### src/rtl/m_ext_unit_pkg.sv
// Shared types and constants for the RV32M multiply/divide unit.
package m_ext_unit_pkg;

    typedef enum logic [2:0] {
        M_MUL    = 3'b000,
        M_MULH   = 3'b001,
        M_MULHSU = 3'b010,
        M_MULHU  = 3'b011,
        M_DIV    = 3'b100,
        M_DIVU   = 3'b101,
        M_REM    = 3'b110,
        M_REMU   = 3'b111
    } m_funct3_t;

    typedef enum logic [1:0] {
        IDLE = 2'd0,
        CALC = 2'd1,
        DONE = 2'd2
    } m_state_t;

    localparam logic [31:0] DIV_ZERO_Q = 32'hFFFF_FFFF;
    localparam logic [31:0] INT_MIN    = 32'h8000_0000;
    localparam logic [4:0]  ITER_LAST  = 5'd31;

    // Two's-complement negate when neg is set; maps INT_MIN to itself,
    // which is also its correct unsigned magnitude.
    function automatic logic [31:0] cond_neg(input logic [31:0] v, input logic neg);
        return neg ? (~v + 32'd1) : v;
    endfunction

endpackage

### src/rtl/m_ext_unit_iter.sv
// Unsigned iterative datapath: radix-2 shift-add multiply or restoring divide,
// one bit per step, with a 5-bit step counter.
module m_ext_unit_iter
    import m_ext_unit_pkg::*;
(
    input  logic        clk,
    input  logic        rst,
    input  logic        load,
    input  logic        step,
    input  logic        is_div,
    input  logic [31:0] op_a,
    input  logic [31:0] op_b,
    output logic        last,
    output logic [31:0] hi_nxt,
    output logic [31:0] lo_nxt
);

    // hi: product accumulator / partial remainder; lo: multiplier / quotient
    logic [31:0] hi_q, hi_d;
    logic [31:0] lo_q, lo_d;
    logic [31:0] opb_q, opb_d;
    logic [4:0]  cnt_q, cnt_d;
    logic        div_q, div_d;

    logic [32:0] sum;
    logic [32:0] shifted;
    logic        ge;
    logic [31:0] diff;

    always_comb begin
        sum     = {1'b0, hi_q} + (lo_q[0] ? {1'b0, opb_q} : 33'd0);
        shifted = {hi_q, lo_q[31]};
        ge      = shifted >= {1'b0, opb_q};
        diff    = shifted[31:0] - opb_q;
        if (div_q) begin
            hi_nxt = ge ? diff : shifted[31:0];
            lo_nxt = {lo_q[30:0], ge};
        end else begin
            hi_nxt = sum[32:1];
            lo_nxt = {sum[0], lo_q[31:1]};
        end
    end

    assign last = (cnt_q == ITER_LAST);

    always_comb begin
        hi_d  = hi_q;
        lo_d  = lo_q;
        opb_d = opb_q;
        cnt_d = cnt_q;
        div_d = div_q;
        if (load) begin
            hi_d  = '0;
            lo_d  = op_a;
            opb_d = op_b;
            cnt_d = '0;
            div_d = is_div;
        end else if (step) begin
            hi_d  = hi_nxt;
            lo_d  = lo_nxt;
            cnt_d = cnt_q + 5'd1;
        end
    end

    always_ff @(posedge clk or negedge rst) begin
        if (!rst) begin
            hi_q  <= '0;
            lo_q  <= '0;
            opb_q <= '0;
            cnt_q <= '0;
            div_q <= 1'b0;
        end else begin
            hi_q  <= hi_d;
            lo_q  <= lo_d;
            opb_q <= opb_d;
            cnt_q <= cnt_d;
            div_q <= div_d;
        end
    end

endmodule

### src/rtl/m_ext_unit.sv
// RV32M multiply/divide unit for the EX stage: sign conditioning, special-case
// shortcuts, control FSM and flush handling around the iterative core.
module m_ext_unit
    import m_ext_unit_pkg::*;
#(
    parameter int XLEN = 32
) (
    input  logic            clk,
    input  logic            rst,
    input  logic            start,
    input  logic [2:0]      funct3,
    input  logic [XLEN-1:0] rs1_val,
    input  logic [XLEN-1:0] rs2_val,
    input  logic            flush,
    output logic            busy,
    output logic            done,
    output logic [XLEN-1:0] result
);

    m_state_t    state_q, state_d;
    m_funct3_t   f3_q, f3_d;
    logic        neg_q, neg_d;
    logic [31:0] result_q, result_d;

    m_funct3_t   f3_in;
    logic        sgn1, sgn2, s1, s2;
    logic [31:0] mag_a, mag_b;
    logic        is_div_in, is_rem_in;
    logic        div0, ovf, special, accept;
    logic [31:0] special_res;

    logic        last;
    logic [31:0] hi_nxt, lo_nxt;
    logic [63:0] prod_s;
    logic [31:0] calc_res;

    assign f3_in = m_funct3_t'(funct3);

    always_comb begin
        sgn1 = 1'b0;
        sgn2 = 1'b0;
        case (f3_in)
            M_MUL, M_MULH, M_DIV, M_REM: begin
                sgn1 = 1'b1;
                sgn2 = 1'b1;
            end
            M_MULHSU: sgn1 = 1'b1;
            default: ;
        endcase
    end

    assign s1        = sgn1 & rs1_val[31];
    assign s2        = sgn2 & rs2_val[31];
    assign mag_a     = cond_neg(rs1_val, s1);
    assign mag_b     = cond_neg(rs2_val, s2);
    assign is_div_in = funct3[2];
    assign is_rem_in = funct3[2] & funct3[1];

    // Special cases bypass iteration and go straight to DONE
    assign div0    = is_div_in && (rs2_val == '0);
    assign ovf     = ((f3_in == M_DIV) || (f3_in == M_REM)) &&
                     (rs1_val == INT_MIN) && (rs2_val == '1);
    assign special = div0 | ovf;
    assign accept  = (state_q == IDLE) && start && !flush;

    always_comb begin
        if (div0)
            special_res = is_rem_in ? rs1_val : DIV_ZERO_Q;
        else
            special_res = is_rem_in ? 32'd0 : INT_MIN;
    end

    m_ext_unit_iter u_iter (
        .clk    (clk),
        .rst    (rst),
        .load   (accept),
        .step   (state_q == CALC),
        .is_div (is_div_in),
        .op_a   (mag_a),
        .op_b   (mag_b),
        .last   (last),
        .hi_nxt (hi_nxt),
        .lo_nxt (lo_nxt)
    );

    // Final sign fix-up uses the core's last-step values so the result lands with DONE
    always_comb begin
        prod_s = neg_q ? (~{hi_nxt, lo_nxt} + 64'd1) : {hi_nxt, lo_nxt};
        case (f3_q)
            M_MUL:                     calc_res = prod_s[31:0];
            M_MULH, M_MULHSU, M_MULHU: calc_res = prod_s[63:32];
            M_DIV, M_DIVU:             calc_res = cond_neg(lo_nxt, neg_q);
            default:                   calc_res = cond_neg(hi_nxt, neg_q);
        endcase
    end

    always_ff @(posedge clk or negedge rst) begin
        if (!rst)
            state_q <= IDLE;
        else
            state_q <= state_d;
    end

    always_comb begin
        state_d = state_q;
        case (state_q)
            IDLE: if (accept) state_d = special ? DONE : CALC;
            CALC: begin
                if (flush)
                    state_d = IDLE;
                else if (last)
                    state_d = DONE;
            end
            DONE:    state_d = IDLE;
            default: state_d = IDLE;
        endcase
    end

    always_comb begin
        busy = (state_q == CALC);
        done = (state_q == DONE) && !flush;
    end

    always_comb begin
        f3_d     = f3_q;
        neg_d    = neg_q;
        result_d = result_q;
        if (accept) begin
            f3_d  = f3_in;
            neg_d = is_rem_in ? s1 : (s1 ^ s2);
            if (special)
                result_d = special_res;
        end else if ((state_q == CALC) && !flush && last) begin
            result_d = calc_res;
        end
    end

    always_ff @(posedge clk or negedge rst) begin
        if (!rst) begin
            f3_q     <= M_MUL;
            neg_q    <= 1'b0;
            result_q <= '0;
        end else begin
            f3_q     <= f3_d;
            neg_q    <= neg_d;
            result_q <= result_d;
        end
    end

    assign result = result_q;

endmodule

### config.mk
export PLATFORM = asap7
export DESIGN_NAME = m_ext_unit
export DESIGN_NICKNAME = d
export VERILOG_FILES = /design/src/rtl/m_ext_unit_pkg.sv /design/src/rtl/m_ext_unit_iter.sv /design/src/rtl/m_ext_unit.sv
export SDC_FILE = /design/constraint.sdc
export NUM_CORES = 1
export LEC_CHECK = 0
export BUFFER_PORTS_ARGS = -buffer_cell BUFx4_ASAP7_75t_R
export CAP_MARGIN = 15
export CORE_AREA = 1.5 1.5 22.5 22.7
export CORNER = TC
export CTS_CLUSTER_DIAMETER = 10
export CTS_CLUSTER_SIZE = 25
export DETAILED_ROUTE_END_ITERATION = 7
export DIE_AREA = 0 0 24 24.2
export HOLD_SLACK_MARGIN = 8.0
export PLACE_DENSITY = 0.93
export REMOVE_ABC_BUFFERS = 1
export SYNTH_ARGS = -nofsm -noshare
export SYNTH_HDL_FRONTEND = slang
export SYNTH_SLANG_ARGS = --single-unit
export TNS_END_PERCENT = 100
### constraint.sdc
# times in ps, capacitances in fF
create_clock -name clk -period 980 [get_ports clk]
set_input_delay 98 -clock clk [delete_from_list [all_inputs] [get_ports clk]]
set_output_delay 98 -clock clk [all_outputs]
set_load 1 [all_outputs]
==> results of run 1 <==
through the flow:
stage | utilization | power [mW] | std cells
2_1_floorplan | - | 1.45 | 2193
5_1_grt | 0.653 | 1.88 | 2504
6_report | 0.653 | 1.85 | 2504
3_5_place_dp | 0.641 | 1.64 | 2472
4_1_cts | 0.653 | 1.81 | 2504
3_3_place_gp | 0.641 | 1.62 | 2472
state kept, by name (all words and copies together), names as in the netlist:
name,count
result,32
state_q,2
neg_q,1
u_iter.hi_q,32
u_iter.lo_q,32
f3_q,2
u_iter.opb_q,32
u_iter.div_q,1
u_iter.cnt_q,5
Yosys cell counts, types with 19 or more instances:
cell type	count	area [um2]
NAND2x1	106	9.27
OR2x2	66	5.77
XNOR2x2	158	25.3
MAJx2	22	2.89
INVx1	122	5.34
AND2x2	194	17.0
OA21x2	156	15.9
AO221x1	53	7.73
AOI21x1	53	6.18
OA211x2	78	9.10
OR4x1	30	3.06
AO21x1	217	19.0
AND4x1	58	5.92
OR3x1	68	5.95
NOR2x1	82	7.17
AND5x1	19	2.22
DFFASRHQNx1	139	52.7
XOR2x2	68	10.9
OAI21x1	44	5.13
AO31x2	21	4.90
AND3x1	96	8.40
AO32x1	66	7.70
BUFx2	181	13.2
OAI22x1	30	4.37
power by group:
part	internal [mW]	switching, mW	leakage (nW)
registers	0.200	0.109	23.6
logic	0.662	0.706	191
clock network	0.0870	0.0816	7.22
total	0.950	0.896	221
cells by family (layout without fill, tap and decap cells):
family | after synthesis | count (layout) | synth area share
buf+inv | 304 | 277 | 0.0682
xor+xnor | 226 | 226 | 0.133
flops | 139 | 139 | 0.193
compound gates | 792 | 792 | 0.339
other cells | 1 | 139 | 0.000160
simple gates | 751 | 751 | 0.255
fa+ha+maj | 24 | 24 | 0.0121
critical path, cell delays in order (launching register included):
cell and delay (ps):
DFFASRHQNx1 106, INVx1 54, OA211x2 55, AO21x1 31, AO21x1 26, AO221x1 47
AOI211x1 108, OR4x1 45, AND4x1 53, AND4x1 62, AND2x2 44, AO21x1 46
AND3x1 34, XNOR2x2 35, AO222x2 39, AO221x1 30
worst paths after layout:
path	startpoint	end	slack [ps]	cells past startpoint
max reg2reg	u_iter.hi_q[12]	result[30]	141	15
max in group asynchronous	rst	u_iter.opb_q[8]	800	2
min reg2reg	u_iter.lo_q[14]	u_iter.lo_q[14]	58	1
max	u_iter.hi_q[12]	result[30]	141	15
min	rst	result[22]	17	1
min in group clk	funct3[1]	f3_q[1]	36	2
per-layer routing:
| metal | global-route usage | vias to the layer above | part of all wire |
|---|---|---|---|
| M1 | - | 8185 | - |
| M2 | 0.326 | 12500 | 0.28 |
| M3 | 0.302 | 2825 | 0.48 |
| M4 | 0.0546 | 325 | 0.19 |
| M5 | 0.0445 | 20 | 0.046 |
| M6 | 0.00125 | 2 | 0.0020 |
| M7 | 0 | - | 0.00013 |
area by class of cell:
cell class / instances / share of cell area
tap: 156 / 0.0158
clock buffer: 19 / 0.0130
clock inverter: 13 / 0.00607
multi-input combinational: 1793 / 0.699
tie: 139 / 0.0211
timing repair buffer: 123 / 0.0434
inverter: 122 / 0.0186
sequential: 139 / 0.183
==> results by group, run 1 <==
Run status
  • Outcome: complete, no violations

Layout
  • Fillers: 2019
  • Most frequent cells in the layout: AO21x1, AND2x2, XNOR2x2
  • Multi-input logic area: 202 um2
  • Layout cell share with drive strength beyond 1: 0.404
  • Most common cell after layout, fill and taps aside: AO21x1
  • Antenna Diode Count: 0
  • NumNets Final: 2408
  • Layout overhead on the synthesized area: 5.62%
  • Post-route cell area: 288 um2
  • Register area: 52.7 um2

Floorplan
  • Die span in y: 24.2 um
  • FP Rows: 78
  • Initial Utilization: 0.618
  • Die Area: 581 um2
  • Die Span X: 24 um
  • IO Pins: 105
  • Core area: 441 um2

Pwr
  • PwrDens: 6410 nW/um2
  • Maximum VDD drop: 2.74 mV
  • Leak Pwr: 221 nW

Detailed routing
  • DRC viols: 0
  • TritonRoute pass-1 iters: 4
  • M3 wire len: 3620 um
  • Vias per std cell: 9.52
  • Via count: 23800
  • DRT iter0 DRCs: 896
  • M2 wire length: 2100 um
  • WL M4: 1450 um
  • Antenna Nets Post-Route: 0
  • Wire per inst: 3.01 um
  • Final wirelength: 7530 um

STA
  • Final Critical Period: 839 ps
  • Final Skew: 7.52 ps
  • Final critical-path share of the clock period: 0.856
  • Tightest Pin Transition: 298 ps
  • Min setup slack post-route: 141 ps
  • Worst hold margin: 17.0 ps
  • Hold Vio Cnt, Final: 0
  • Fin. max-slew vios: 0
  • RSZ-0062 raised after global routing: no
  • Setup TNS: 0 ps
  • Max-slew headroom: 0.0700
  • Maximum clock frequency: 1190 MHz
  • Setup violators final: 0

Place
  • Final GP Congestion: 0.627
  • Pre-CTS worst setup slack: 140 ps
  • Detail Placement HPWL: 5550 um
  • Placed Area: 283 um2
  • PortBufs: 104

Clock network
  • # hold bufs at CTS: 0
  • Root buf cell: BUFx4
  • CTS tree: done
  • Longest Clk Path Bufs: 2
  • Worst-path clk slew: 17 ps
  • CTS buffer count: 17
  • H-tree levels: 4
  • Worst skew pair latency: 92 ps
  • CTS Sinks: 139
  • CTS resizes: 0
  • Post-CTS setup buffer count: 0

Synthesis
  • Flops & latches, synth: 139
  • Post-synth ARST share: 1.00
  • Synth warn: 1
  • Yosys cell types: 41
  • Mapped cell area: 273 um2
  • Avg Cell Area, Syn: 0.122 um2
  • Cells after Synth: 2237
  • Top_reg_cell synth: DFFASRHQNx1
  • Post-synthesis sequential area ratio: 0.193

Setup path
  • Crit path max fanout: 15
  • Critical path required time: 1061 ps
  • CP Capture Type: flop
  • Kind of critical path: flop to flop
  • Startpoint Class: flop
  • Arrival @ worst endpoint: 920 ps

Worst hold path
  • Hold Crit Class: primary input to asynchronous set/reset pin

Global route
  • GRT Total Usage: 0.149
  • Vias in the first global route: 20600
  • Largest net degree at the start of global routing: 109
  • Congestion Overflow GR: 0
  • First-pass GRT wire length: 11300 um

Run
  • Max-cap viol count: 0
No activity file was read; power rests on OpenSTA's default activity.
==> run 2, diff against run 1 <==
Settings changed: ABC_AREA from default to 1, CORE_AREA 1.5 1.5 22.5 22.7 to 1.5 1.5 24.3 24.5, DIE_AREA 0 0 24 24.2 to 0 0 25.8 26, PLACE_DENSITY 0.93 to 0.94.
==> run 2 against run 1 <==
Compared with the run above:
- clock skew grew 19 ps
- first-iteration DRC count shrank 36%
- synthesized cell count grew 32%
- cell count grew 31%
- wire length grew 16%
- sequential share of layout area shrank 3.0 points
- worst hold slack gained 0.59 ps
- core utilization grew 1.4 points
- non-clock buffer count shrank 1
- fmax grew 12%
- critical path type unchanged
==> results by group, run 2 <==
Setup path
  • Kind of critical path: flop to flop (unchanged)
  • Critical path required time: 1041 ps (was 1061 ps)
  • Crit-path cells: BUFx3 -> NOR2x1 -> XOR2x2 -> NAND2x1 -> NOR2x1 -> NAND2x1 -> INVx1 -> NAND2x1 -> AO21x1 -> AOI21x1 -> AOI21x1 -> NAND2x1 -> NOR2x2 -> NAND2x2 -> OAI21x1 -> OAI21x1 -> XOR2x2 -> OAI21x1 -> OAI21x1 -> AOI21x1 (was INVx1 -> OA211x2 -> AO21x1 -> AO21x1 -> AO221x1 -> AOI211x1 -> OR4x1 -> AND4x1 -> AND4x1 -> AND2x2 -> AO21x1 -> AND3x1 -> XNOR2x2 -> AO222x2 -> AO221x1)
  • CP max stage cell: BUFx3 (was AOI211x1)
  • CP Capture Type: flop (unchanged)
  • Crit path max fanout: 42 (was 15)
  • Worst path bufs/invs: 2 (was 1)
  • Kind of cell adding the most delay to the critical path: simple AND/OR/NAND/NOR gates (was compound AO/OA/AOI/OAI gates)
  • Arrival @ worst endpoint: 811 ps (was 920 ps)
  • Startpoint Class: flop (unchanged)
  • Largest stage delay, worst path: 79 ps (was 108 ps)

Run status
  • Outcome: complete, no violations (unchanged)

Clock network
  • Worst-path clk slew: 14 ps (was 17 ps)
  • CTS buffer count: 17 (unchanged)
  • CTS tree: done (unchanged)
  • Worst skew pair latency: 97 ps (was 92 ps)
  • Post-CTS setup buffer count: 0 (unchanged)
  • Longest Clk Path Bufs: 2 (unchanged)
  • # hold bufs at CTS: 0 (unchanged)
  • Root buf cell: BUFx8 (was BUFx4)
  • CTS Sinks: 139 (unchanged)
  • H-tree levels: 4 (unchanged)
  • CTS resizes: 0 (unchanged)

Run
  • Max-cap viol count: 0 (unchanged)

Detailed routing
  • DRC viols: 0 (unchanged)
  • Via count: 27200 (was 23800)
  • Top Layer Used: M7 (unchanged)
  • Vias per std cell: 8.29 (was 9.52)
  • M3 wire len: 4300 um (was 3620 um)
  • DRT iter0 DRCs: 569 (was 896)
  • M2 wire length: 2480 um (was 2100 um)
  • Wire per inst: 2.66 um (was 3.01 um)
  • TritonRoute pass-1 iters: 4 (unchanged)
  • Final wirelength: 8720 um (was 7530 um)
  • WL M4: 1630 um (was 1450 um)
  • Antenna Nets Post-Route: 0 (unchanged)

Synthesis
  • Most numerous cell in the Yosys netlist: NOR2x1 (was AO21x1)
  • Yosys cell types: 50 (was 41)
  • Yosys top cell by area: DFFASRHQNx1 (unchanged)
  • Top_reg_cell synth: DFFASRHQNx1 (unchanged)
  • Mapped cell area: 327 um2 (was 273 um2)
  • Post-synthesis sequential area ratio: 0.161 (was 0.193)
  • Avg Cell Area, Syn: 0.111 um2 (was 0.122 um2)
  • Yosys top cell area share: 0.161 (was 0.193)
  • Top cells by count, synth: NOR2x1, INVx1, NAND2x1 (was AO21x1, AND2x2, BUFx2)
  • Synth warn: 1 (unchanged)
  • Post-synth ARST share: 1.00 (unchanged)
  • Cells after Synth: 2953 (was 2237)
  • Flops & latches, synth: 139 (unchanged)
  • Synth top area cells: DFFASRHQNx1, NOR2x1, OAI21x1 (was DFFASRHQNx1, XNOR2x2, AO21x1)

STA
  • Final Critical Period: 750 ps (was 839 ps)
  • Hold Vio Cnt, Final: 0 (unchanged)
  • Tightest Pin Transition: 302 ps (was 298 ps)
  • Max-slew headroom: 0.0567 (was 0.0700)
  • Final critical-path share of the clock period: 0.766 (was 0.856)
  • Maximum clock frequency: 1330 MHz (was 1190 MHz)
  • RSZ-0062 raised after global routing: no (unchanged)
  • Final Skew: 26.5 ps (was 7.52 ps)
  • Fin. max-slew vios: 0 (unchanged)
  • Setup violators final: 0 (unchanged)

Layout
  • Non-Filler Instances: 3277 (was 2504)
  • Layout cell share with drive strength beyond 1: 0.205 (was 0.404)
  • NumNets Final: 3169 (was 2408)
  • Fillers: 2272 (was 2019)
  • Most frequent cells in the layout: NOR2x1, INVx1, NAND2x1 (was AO21x1, AND2x2, XNOR2x2)
  • Layout overhead on the synthesized area: 5.40% (was 5.62%)
  • Most common cell after layout, fill and taps aside: NOR2x1 (was AO21x1)
  • Antenna Diode Count: 0 (unchanged)

Worst hold path
  • Hold Crit Class: primary input to asynchronous set/reset pin (unchanged)

Floorplan
  • Die Span X: 25.8 um (was 24 um)
  • Die Area: 671 um2 (was 581 um2)
  • Initial Utilization: 0.633 (was 0.618)
  • Core area: 517 um2 (was 441 um2)
  • FP Rows: 84 (was 78)
  • Die span in y: 26 um (was 24.2 um)
  • IO Pins: 105 (unchanged)

Global route
  • Congestion Overflow GR: 0 (unchanged)
  • GRT Total Usage: 0.153 (was 0.149)
  • Largest net degree at the start of global routing: 94 (was 109)
  • First-pass GRT wire length: 13000 um (was 11300 um)
  • Vias in the first global route: 23700 (was 20600)

Place
  • Post-placement cell count: 3245 (was 2472)
  • Detail Placement HPWL: 6970 um (was 5550 um)
  • Final GP Congestion: 0.689 (was 0.627)
  • PortBufs: 104 (unchanged)
run 2: final cells by class:
class | instances | area [um2] | share of cell area
clock buffer | 22 | 6.20 | 0.0180
clock inverter | 10 | 1.17 | 0.00338
tie | 139 | 6.08 | 0.0176
multi-input combinational | 2256 | 243 | 0.704
sequential | 139 | 52.7 | 0.153
inverter | 421 | 18.7 | 0.0542
timing repair buffer | 122 | 12.4 | 0.0360
tap | 168 | 4.90 | 0.0142
run 2: routing by layer:
| layer | vias up | GRT usage |
|---|---|---|
| M2 | 14300 | 0.330 |
| M5 | 10 | 0.0359 |
| M6 | 4 | 0.000826 |
| M3 | 2850 | 0.317 |
| M7 | - | 0.00100 |
| M1 | 9707 | - |
| M4 | 295 | 0.0603 |
run 2: per-stage QoR:
step	setup TNS (ps)	utilization	area [um2]	setup slack, ps	hold WS (ps)
finish	0	0.667	345	230	17.6
global route	0	0.667	345	224	23.6
CTS	0	0.667	345	262	30.3
detailed placement	0	0.653	338	263	57.6
global placement	0	0.653	338	271	57.2
floorplan	-15665	-	320	-328	55.8
run 2: final timing paths:
kind                       slack [ps]               end       startpoint  depth (start not counted)
hold / removal                     18  u_iter.opb_q[31]              rst                          1
hold reg to reg                    58   u_iter.lo_q[24]  u_iter.lo_q[24]                          1
max in group asynchronous         767        result[25]              rst                          2
setup reg to reg                  230        result[22]   u_iter.lo_q[0]                         20
setup / recovery                  230        result[22]   u_iter.lo_q[0]                         20
min in group clk                   33   u_iter.opb_q[0]       rs2_val[0]                          2
run 2: cells by family after synthesis:
| family | Yosys count | synth area share |
|---|---|---|
| AOI/OAI and AO/OA | 922 | 0.310 |
| other | 1 | 0.000134 |
| buffers and inverters | 557 | 0.0970 |
| xor gates and xnor gates | 212 | 0.104 |
| DFF | 139 | 0.161 |
| and+or+nand+nor | 1119 | 0.326 |
| adders and majority gates | 3 | 0.00165 |
run 2: worst register-to-register path, stage by stage (launching register included):
cell         delay (ps)
DFFASRHQNx1          68
BUFx3                79
NOR2x1              101
XOR2x2               52
NAND2x1              26
NOR2x1               31
NAND2x1              26
INVx1                16
NAND2x1              25
AO21x1               26
AOI21x1              14
AOI21x1              35
NAND2x1              24
NOR2x2               21
NAND2x2              12
OAI21x1              42
OAI21x1              30
XOR2x2               37
OAI21x1              14
OAI21x1              18
AOI21x1              19
Power of run 2 is left out: the tool's default activity adds up to more than one toggle a clock period on the data nets, which glitch-free logic cannot reach.
==> run 3, diff against run 2 <==
Clock period 980 ps to 710 ps, I/O delays scaled along.
==> run 3 against run 2 <==
Compared with the run above:
- clock skew down 16 ps
- cell count is 1.2% higher
- critical endpoint is now result[31]
- sequential share of layout area fell by 0.16 points
- flip-flop and latch count unchanged
- core utilization increased by 0.72 points
- first-iteration DRC count rose by 35%
- worst setup slack lost 190 ps
- die area did not move
- via count is 1.7% higher
==> results by group, run 3 (synthesized netlist as in run 2, its figures left out) <==
Run status
  • Outcome: complete, no violations (unchanged)

Clock network
  • CTS Sinks: 139 (unchanged)
  • CTS tree: done (unchanged)
  • Worst-path clk slew: 13 ps (was 14 ps)
  • Longest Clk Path Bufs: 2 (unchanged)
  • H-tree levels: 4 (unchanged)
  • CTS buffer count: 17 (unchanged)
  • Root buf cell: BUFx8 (unchanged)
  • Worst skew pair latency: 86 ps (was 97 ps)

Floorplan
  • Die Area: 671 um2 (unchanged)
  • Initial Utilization: 0.633 (unchanged)
  • IO Pins: 105 (unchanged)
  • Die Span X: 25.8 um (unchanged)
  • Die span in y: 26 um (unchanged)
  • FP Rows: 84 (unchanged)
  • Core area: 517 um2 (unchanged)

Layout
  • Antenna Diode Count: 0 (unchanged)
  • Most frequent cells in the layout: NOR2x1, INVx1, NAND2x1 (unchanged)
  • Layout overhead on the synthesized area: 6.54% (was 5.40%)
  • Non-Filler Instances: 3315 (was 3277)
  • Most common cell after layout, fill and taps aside: NOR2x1 (unchanged)
  • NumNets Final: 3207 (was 3169)
  • Layout cell share with drive strength beyond 1: 0.215 (was 0.205)

Setup path
  • Arrival @ worst endpoint: 729 ps (was 811 ps)
  • Startpoint Class: flop (unchanged)
  • CP Capture Type: flop (unchanged)
  • Critical path required time: 771 ps (was 1041 ps)
  • Crit path max fanout: 20 (was 42)
  • Crit-path cells: INVx1 -> NAND2x1 -> AOI21x1 -> AOI21x1 -> OAI21x1 -> INVx1 -> OAI21x1 -> NOR2x2 -> OAI21x1 -> BUFx6f -> AOI21x1 -> AOI22x1 -> NAND2x1 -> NOR2x2 -> NAND2x2 -> NAND2x1 -> NAND2x2 -> NOR2x1 -> AND2x2 -> NOR2x1 -> OAI21x1 -> NAND2x1 (was BUFx3 -> NOR2x1 -> XOR2x2 -> NAND2x1 -> NOR2x1 -> NAND2x1 -> INVx1 -> NAND2x1 -> AO21x1 -> AOI21x1 -> AOI21x1 -> NAND2x1 -> NOR2x2 -> NAND2x2 -> OAI21x1 -> OAI21x1 -> XOR2x2 -> OAI21x1 -> OAI21x1 -> AOI21x1)
  • Kind of cell adding the most delay to the critical path: simple AND/OR/NAND/NOR gates (unchanged)
  • Kind of critical path: flop to flop (unchanged)
  • Worst path bufs/invs: 3 (was 2)
  • CP max stage cell: DFFASRHQNx1 (was BUFx3)
  • Largest stage delay, worst path: 79 ps (about the same)

Worst hold path
  • Hold Crit Class: primary input to asynchronous set/reset pin (unchanged)

Place
  • Pre-CTS worst setup slack: 73.0 ps (was 263 ps)
  • Detail Placement HPWL: 7240 um (was 6970 um)
  • PortBufs: 104 (unchanged)
  • Post-placement cell count: 3282 (was 3245)
  • Final GP Congestion: 0.732 (was 0.689)

Detailed routing
  • DRT iter0 DRCs: 768 (was 569)
  • Via count: 27700 (was 27200)
  • Antenna Nets Post-Route: 0 (unchanged)
  • TritonRoute pass-1 iters: 4 (unchanged)
  • DRC viols: 0 (unchanged)
  • Wire per inst: 2.73 um (was 2.66 um)
  • Vias per std cell: 8.34 (was 8.29)
  • Final wirelength: 9060 um (was 8720 um)

STA
  • Final critical-path share of the clock period: 0.941 (was 0.766)
  • RSZ-0062 raised after global routing: no (unchanged)
  • Max-slew headroom: 0.0501 (was 0.0567)
  • Setup TNS: 0 ps (unchanged)
  • Final Critical Period: 668 ps (was 750 ps)
  • Maximum clock frequency: 1500 MHz (was 1330 MHz)
  • Setup violators final: 0 (unchanged)
  • Hold Vio Cnt, Final: 0 (unchanged)
  • Tightest Pin Transition: 304 ps (was 302 ps)
  • Final Skew: 10.6 ps (was 26.5 ps)
  • Min setup slack post-route: 42.0 ps (was 230 ps)
  • Fin. max-slew vios: 0 (unchanged)

Global route
  • First-pass GRT wire length: 13500 um (was 13000 um)
  • Congestion Overflow GR: 0 (unchanged)
  • GRT Total Usage: 0.160 (was 0.153)
  • Largest net degree at the start of global routing: 110 (was 94)
  • Vias in the first global route: 24300 (was 23700)

Run
  • Max-cap viol count: 0 (unchanged)
-- run 3: layout make-up --
class	count	area (um2)
Multi-Input combinational cell	2256	243
Fill cell	2178	168
Sequential cell	139	52.7
Inverter	421	18.7
Timing Repair Buffer	160	16.3
Clock buffer	29	7.04
Tie cell	139	6.08
Tap cell	168	4.90
Clock inverter	3	0.233
-- run 3: routing by layer --
metal	part of all wire	vias to the layer above	wire length (um)	global-route usage
M5	0.052	20	474	0.0532
M1	-	9782	-	-
M6	0.0021	0	19	0
M4	0.19	399	1700	0.0577
M7	0	-	0	0
M3	0.48	2993	4340	0.322
M2	0.28	14500	2520	0.345
-- run 3: worst paths after layout --
path                            depth (start not counted)  slack [ps]               to             from
min in group clk                                        2          19  u_iter.opb_q[0]       rs2_val[0]
worst max register to register                         22          42       result[31]  u_iter.hi_q[25]
worst max-delay path                                   22          42       result[31]  u_iter.hi_q[25]
max in group asynchronous                               3         527       result[17]              rst
worst min-delay path                                    2          13  u_iter.opb_q[7]              rst
worst min register to register                          1          59  u_iter.lo_q[24]  u_iter.lo_q[24]
-- run 3: timing repair --
| action | in CTS | in global routing |
|---|---|---|
| endpoints found under the hold margin | 29 | 0 |
| setup buffers | 0 | 0 |
| resized for setup | 0 | 0 |
| hold buffers | 1 | 0 |
-- run 3: per-stage QoR --
step	area, um2	hold WS [ps]	utilization
after detailed placement	341	57.8	0.660
after global routing	349	13.6	0.675
final	349	12.6	0.675
after global placement	341	57.4	0.660
after floorplan	320	49.8	-
after CTS	349	11.9	0.675
Power of run 3 is left out for the same reason.
